**config.mk**
```make
export PLATFORM = ihp-sg13g2
export DESIGN_NAME = eaglesong_circulant_step
export DESIGN_NICKNAME = d
export VERILOG_FILES = /design/src/rtl/eaglesong_pkg.sv /design/src/rtl/eaglesong_coefficients.sv /design/src/rtl/eaglesong_circulant_step.sv
export SDC_FILE = /design/constraint.sdc
export NUM_CORES = 2
export LEC_CHECK = 0
export BUFFER_PORTS_ARGS = -buffer_cell sg13g2_buf_2
export CORE_MARGIN = 20
export CORE_UTILIZATION = 50
export DETAILED_ROUTE_END_ITERATION = 16
export HOLD_SLACK_MARGIN = 0.03
export PLACE_DENSITY_LB_ADDON = 0.05
export RECOVER_POWER = 50
export SLEW_MARGIN = 30
export SYNTH_ARGS = -nofsm -noshare
export SYNTH_HDL_FRONTEND = slang
export SYNTH_SLANG_ARGS = --single-unit
```
**constraint.sdc**
```tcl
create_clock -name clk -period 6.7 [get_ports clk]
set_clock_uncertainty 0.15 [all_clocks]
set_input_delay 0.67 -clock clk [delete_from_list [all_inputs] [get_ports clk]]
set_output_delay 0.67 -clock clk [all_outputs]
set_load 0.02 [all_outputs]
```
**src/rtl/eaglesong_pkg.sv**
```systemverilog
// Shared dimensions, state type, FSM encoding and rotate helper for the Eaglesong circulant stage.
package eaglesong_pkg;

    localparam int WORDS          = 16;
    localparam int WORD_W         = 32;
    localparam int COEFS_PER_WORD = 3;
    localparam int NUM_COEFS      = WORDS * COEFS_PER_WORD;
    localparam int COEF_IDX_W     = 7;
    localparam int COEF_W         = 5;
    localparam int WORD_IDX_W     = 4;
    localparam int K_W            = 2;

    typedef logic [WORDS-1:0][WORD_W-1:0] state_t;

    typedef enum logic [1:0] {
        IDLE = 2'd0,
        RUN  = 2'd1,
        DONE = 2'd2
    } fsm_e;

    // Rotate left; the upper half of the doubled word shifted by s is the rotated word.
    function automatic logic [WORD_W-1:0] rotl32(input logic [WORD_W-1:0] w,
                                                 input logic [COEF_W-1:0] s);
        logic [2*WORD_W-1:0] dbl;
        dbl = {w, w} << s;
        return dbl[2*WORD_W-1:WORD_W];
    endfunction

endpackage

```
**src/rtl/eaglesong_coefficients.sv**
```systemverilog
// Combinational lookup of the 48 Eaglesong circulant rotation amounts.
// Zero latency; out-of-range indices return 0 (identity rotate).
module eaglesong_coefficients
    import eaglesong_pkg::*;
(
    input  logic [COEF_IDX_W-1:0] idx_i,
    output logic [COEF_W-1:0]     coef_o
);

    always_comb begin
        coef_o = '0;
        case (idx_i)
            7'd0:  coef_o = 5'd0;
            7'd1:  coef_o = 5'd2;
            7'd2:  coef_o = 5'd4;
            7'd3:  coef_o = 5'd0;
            7'd4:  coef_o = 5'd13;
            7'd5:  coef_o = 5'd22;
            7'd6:  coef_o = 5'd0;
            7'd7:  coef_o = 5'd4;
            7'd8:  coef_o = 5'd19;
            7'd9:  coef_o = 5'd0;
            7'd10: coef_o = 5'd3;
            7'd11: coef_o = 5'd14;
            7'd12: coef_o = 5'd0;
            7'd13: coef_o = 5'd27;
            7'd14: coef_o = 5'd31;
            7'd15: coef_o = 5'd0;
            7'd16: coef_o = 5'd3;
            7'd17: coef_o = 5'd8;
            7'd18: coef_o = 5'd0;
            7'd19: coef_o = 5'd17;
            7'd20: coef_o = 5'd26;
            7'd21: coef_o = 5'd0;
            7'd22: coef_o = 5'd3;
            7'd23: coef_o = 5'd12;
            7'd24: coef_o = 5'd0;
            7'd25: coef_o = 5'd18;
            7'd26: coef_o = 5'd22;
            7'd27: coef_o = 5'd0;
            7'd28: coef_o = 5'd12;
            7'd29: coef_o = 5'd18;
            7'd30: coef_o = 5'd0;
            7'd31: coef_o = 5'd4;
            7'd32: coef_o = 5'd7;
            7'd33: coef_o = 5'd0;
            7'd34: coef_o = 5'd4;
            7'd35: coef_o = 5'd31;
            7'd36: coef_o = 5'd0;
            7'd37: coef_o = 5'd12;
            7'd38: coef_o = 5'd27;
            7'd39: coef_o = 5'd0;
            7'd40: coef_o = 5'd7;
            7'd41: coef_o = 5'd17;
            7'd42: coef_o = 5'd0;
            7'd43: coef_o = 5'd7;
            7'd44: coef_o = 5'd8;
            7'd45: coef_o = 5'd0;
            7'd46: coef_o = 5'd1;
            7'd47: coef_o = 5'd13;
            default: coef_o = '0;
        endcase
    end

endmodule

```
**src/rtl/eaglesong_circulant_step.sv**
```systemverilog
// Iterative circulant multiply: each word becomes the XOR of three rotations of itself.
// 48 cycles after acceptance; result held in DONE until out_ready, no input queuing.
module eaglesong_circulant_step
    import eaglesong_pkg::*;
(
    input  logic                    clk,
    input  logic                    rst,
    input  logic                    in_valid,
    output logic                    in_ready,
    input  logic [WORDS*WORD_W-1:0] in_state,
    output logic                    out_valid,
    input  logic                    out_ready,
    output logic [WORDS*WORD_W-1:0] out_state,
    output logic                    busy
);

    fsm_e                  fsm_q, fsm_d;
    state_t                state_q, state_d;
    logic [WORD_IDX_W-1:0] j_q, j_d;
    logic [K_W-1:0]        k_q, k_d;
    logic [WORD_W-1:0]     acc_q, acc_d;

    logic [COEF_IDX_W-1:0] coef_idx;
    logic [COEF_W-1:0]     coef;
    logic [WORD_W-1:0]     word_sel;
    logic [WORD_W-1:0]     term;

    // coef_idx = 3*j + k, built from shifts so it stays within 7 bits.
    assign coef_idx = ({3'b000, j_q} << 1) + {3'b000, j_q} + {5'b00000, k_q};

    eaglesong_coefficients u_coefs (
        .idx_i  (coef_idx),
        .coef_o (coef)
    );

    assign word_sel = state_q[j_q];
    assign term     = rotl32(word_sel, coef);

    always_comb begin
        fsm_d   = fsm_q;
        state_d = state_q;
        j_d     = j_q;
        k_d     = k_q;
        acc_d   = acc_q;
        case (fsm_q)
            IDLE: begin
                if (in_valid) begin
                    fsm_d   = RUN;
                    state_d = in_state;
                    j_d     = '0;
                    k_d     = '0;
                    acc_d   = '0;
                end
            end
            RUN: begin
                if (k_q == K_W'(COEFS_PER_WORD - 1)) begin
                    // Word j depends only on itself, so writing back in place is safe.
                    state_d[j_q] = acc_q ^ term;
                    acc_d        = '0;
                    k_d          = '0;
                    j_d          = j_q + 1'b1;
                    if (j_q == WORD_IDX_W'(WORDS - 1)) begin
                        fsm_d = DONE;
                    end
                end else begin
                    acc_d = acc_q ^ term;
                    k_d   = k_q + 1'b1;
                end
            end
            DONE: begin
                if (out_ready) begin
                    fsm_d = IDLE;
                end
            end
            default: fsm_d = IDLE;
        endcase
    end

    always_ff @(posedge clk) begin
        if (rst) begin
            fsm_q   <= IDLE;
            state_q <= '0;
            j_q     <= '0;
            k_q     <= '0;
            acc_q   <= '0;
        end else begin
            fsm_q   <= fsm_d;
            state_q <= state_d;
            j_q     <= j_d;
            k_q     <= k_d;
            acc_q   <= acc_d;
        end
    end

    assign in_ready  = (fsm_q == IDLE);
    assign busy      = (fsm_q == RUN);
    assign out_valid = (fsm_q == DONE);
    assign out_state = state_q;

endmodule

```
==> results.yml <==
run_status:
  outcome: "complete, but fails checks"
  violations: "fanout limit"
floorplan:
  die_y_um: 432
  die-area_um2: 187000
  fp-row-count: 103
  io_pins: 1031
  fp.dieW_um: 432
  tapCellCount: 0
  initial_utilization_pct: 50.4
  design.core.area_um2: 153000
yosys:
  synthFlopType: "dfrbpq_1"
  synth_area_um2: 77000
  synth_top_cell_by_area: "dfrbpq_1"
  syn_area_per_cell_um2: 16.9
  yosysTopAreaCellShare_pct: 35.1
  synth_area_leaders: "dfrbpq_1 35%, mux4_1 7.6%, a21o_1 7.0%"
  synth_common_cells: "568 x o21ai_1, 552 x dfrbpq_1, 423 x a21o_1, 418 x a21oi_1, 366 x buf_1"
  yosysWarnings: 1
  ys_seq_area_share_pct: 35.1
  synth-seq-cells: 552
  yosysMostFrequentCell: "o21ai_1"
  yosysUniqueCellTypes: 36
  syn_inst: 4559
placed_design:
  gp_congestion: 0.669
  dpl.hpwl_um: 263000
  io_buffers: 1030
  placed_area_um2: 86100
worst_hold_path:
  hold_depth: 2
  worstHoldEndpoint: "acc_q[25]"
  hold_start: "acc_q[25]"
  min_path_type: "flop to flop"
clocking:
  ctsResizeCount: 0
  cts_sinks: 552
  clkTransAtPathRegs_ns: 0.03
  clk_latency_ns: 0.35
  hold_buffers: 0
  h-tree-depth: 4
  numCtsBuffers: 86
  clockBufferDepth: 3
  cts_tree: "built"
  root_buffer: "buf_16"
  cts_setup_buffers: 0
grt:
  grt_pass1_vias: 42843
  grt_first_pass_wirelength_um: 418000
  antenna_found_initial: 6
  grt_remaining_overflow: 0
  grt_usage_pct: 20.8
  grt_max_degree: 17
route:
  drtIter0Drc: 4925
  vias: 45715
  drc_errors: 0
  routedWlPerCell_um: 50.6
  ant_nets: 0
  finalWirelength_um: 315000
  drtPass1Iterations: 5
  vias_per_cell: 7.35
layout:
  final_layout_size_suffix_gt1_share_pct: 16.8
  seq_area_um2: 27000
  multi_input_area_um2: 40800
  final_core_util_pct: 58.6
  nets: 6722
  layout-area-overhead-vs-synth_pct: 16.2
  nFillCells: 8537
  final_cell_area_um2: 89500
setup_path:
  crit_buf_inv: 6
  r2r_end: "out_state[207]"
  crit_path_top_delay_cell: "a21oi_1"
  path_class: "flop to flop"
  cpPeakStageDelay_ns: 0.48
  crit_family: "buffers and inverters"
  cp-end-kind: "flop"
  cp_max_fo: 8
  setup.worst_path.start_class: "flop"
  worstPathCellList: "buf_1, buf_1, buf_1, buf_1, buf_1, mux4_1, and2_1, nor4_1, nor4_1, or4_1, a22oi_1, a21oi_1, buf_1, nor3_2, a21oi_1"
  arrival_ns: 4.70
  reg2reg_depth: 15
  worstReg2RegStart: "j_q[0]"
  critical_path_required_ns: 6.75
  r2r_setup_slack_ns: 2.05
  cp_common_cell: "buf_1"
  cp.depth: 15
timing:
  period_minus_slack_ns: 4.65
  setup_tns_ns: 0
  final_hold_viol_count: 0
  drv_fanout: 1
  fmax_mhz: 215
  maxSlewHeadroom_pct: 62.9
  setup_violations: 0
  worstMarginPinSlew_ns: 0.931
  rsz0062_at_grt: "no"
  period_share_pct: 69.4
  maxSlewViolCount: 0
pwr:
  leakage_uw: 4.38
  powerDensity_nw_per_um2: 113
  vdd_ir_drop_max_mv: 5.53
  p_total_uw: 10100
flow_run:
  max-cap-violations: 0
==> stage by stage <==
step	hold slack (ns)	worst slack, ns	std cells
after detailed placement	0.136	2.44	6118
after CTS	0.143	2.42	6215
after floorplan	0.123	4.38	5110
after global placement	0.130	2.52	6118
final	0.144	2.05	6216
after global routing	0.153	1.88	6216
==> layout by cell type, fill, tap and decap left out, types with 79 or more instances in the layout <==
cell type and count:
a21o_1 423, nor3_1 246, nor4_2 190, buf_16 97, a22oi_1 84, tiehi 552
nor3_2 159, buf_1 1169, nor4_1 190, or2_1 100, mux4_1 153, a21oi_1 418
nor2_1 347, and2_1 79, dfrbpq_1 552, o21ai_1 568, buf_2 516
==> registers in the layout, summed over array words and instances, names as in the netlist <==
signal	count
out_state	512
acc_q	32
j_q	4
fsm_q	2
k_q	2
==> power by group <==
group          internal, uW  switching (uW)
clock                  2100            1150
combinational           629            1230
sequential             4780             219
==> worst max path at each step <==
stage	from	to	slack, ns
after detailed placement	j_q[0]	out_state[15]	2.44
after floorplan	j_q[0]	out_state[128]	4.38
after global placement	j_q[0]	out_state[271]	2.52
after CTS	j_q[0]	out_state[15]	2.42
after global routing	j_q[0]	out_state[15]	1.88
final	j_q[0]	out_state[207]	2.05
==> layout make-up <==
type | count | share of cell area (%)
diodes | 1 | 0.00608
clock buffers | 97 | 4.92
inverters | 15 | 0.0913
multi-input cells | 3314 | 45.6
flip-flops and latches | 552 | 30.2
tie cells | 552 | 4.48
repair buffers | 1685 | 14.7
==> cells by family (layout without fill, tap and decap cells) <==
| family | Yosys count | after routing | synth area share, % |
|---|---|---|---|
| AND/OR/NAND/NOR | 1486 | 1486 | 22.1 |
| other | 1 | 553 | 0.00942 |
| AO/OA/AOI/OAI | 1629 | 1629 | 22.3 |
| multiplexers | 189 | 189 | 8.42 |
| XOR/XNOR | 10 | 10 | 0.188 |
| flip-flops | 552 | 552 | 35.1 |
| buffers and inverters | 692 | 1797 | 11.9 |
==> worst min-delay path, delay by kind of cell, from the launching register on <==
family	cells	cell delay, ns
AND/OR/NAND/NOR	1	0.04
flip-flops	1	0.18
AO/OA/AOI/OAI	1	0.04
==> metal layers <==
| metal | wire length [um] | share of wire [%] | track usage (%) |
|---|---|---|---|
| Metal2 | 135000 | 43 | 46.3 |
| Metal5 | 5050 | 1.6 | 0.928 |
| Metal4 | 30500 | 9.7 | 2.74 |
| Metal3 | 144000 | 46 | 34.4 |
(Power assumes the default switching activity.)
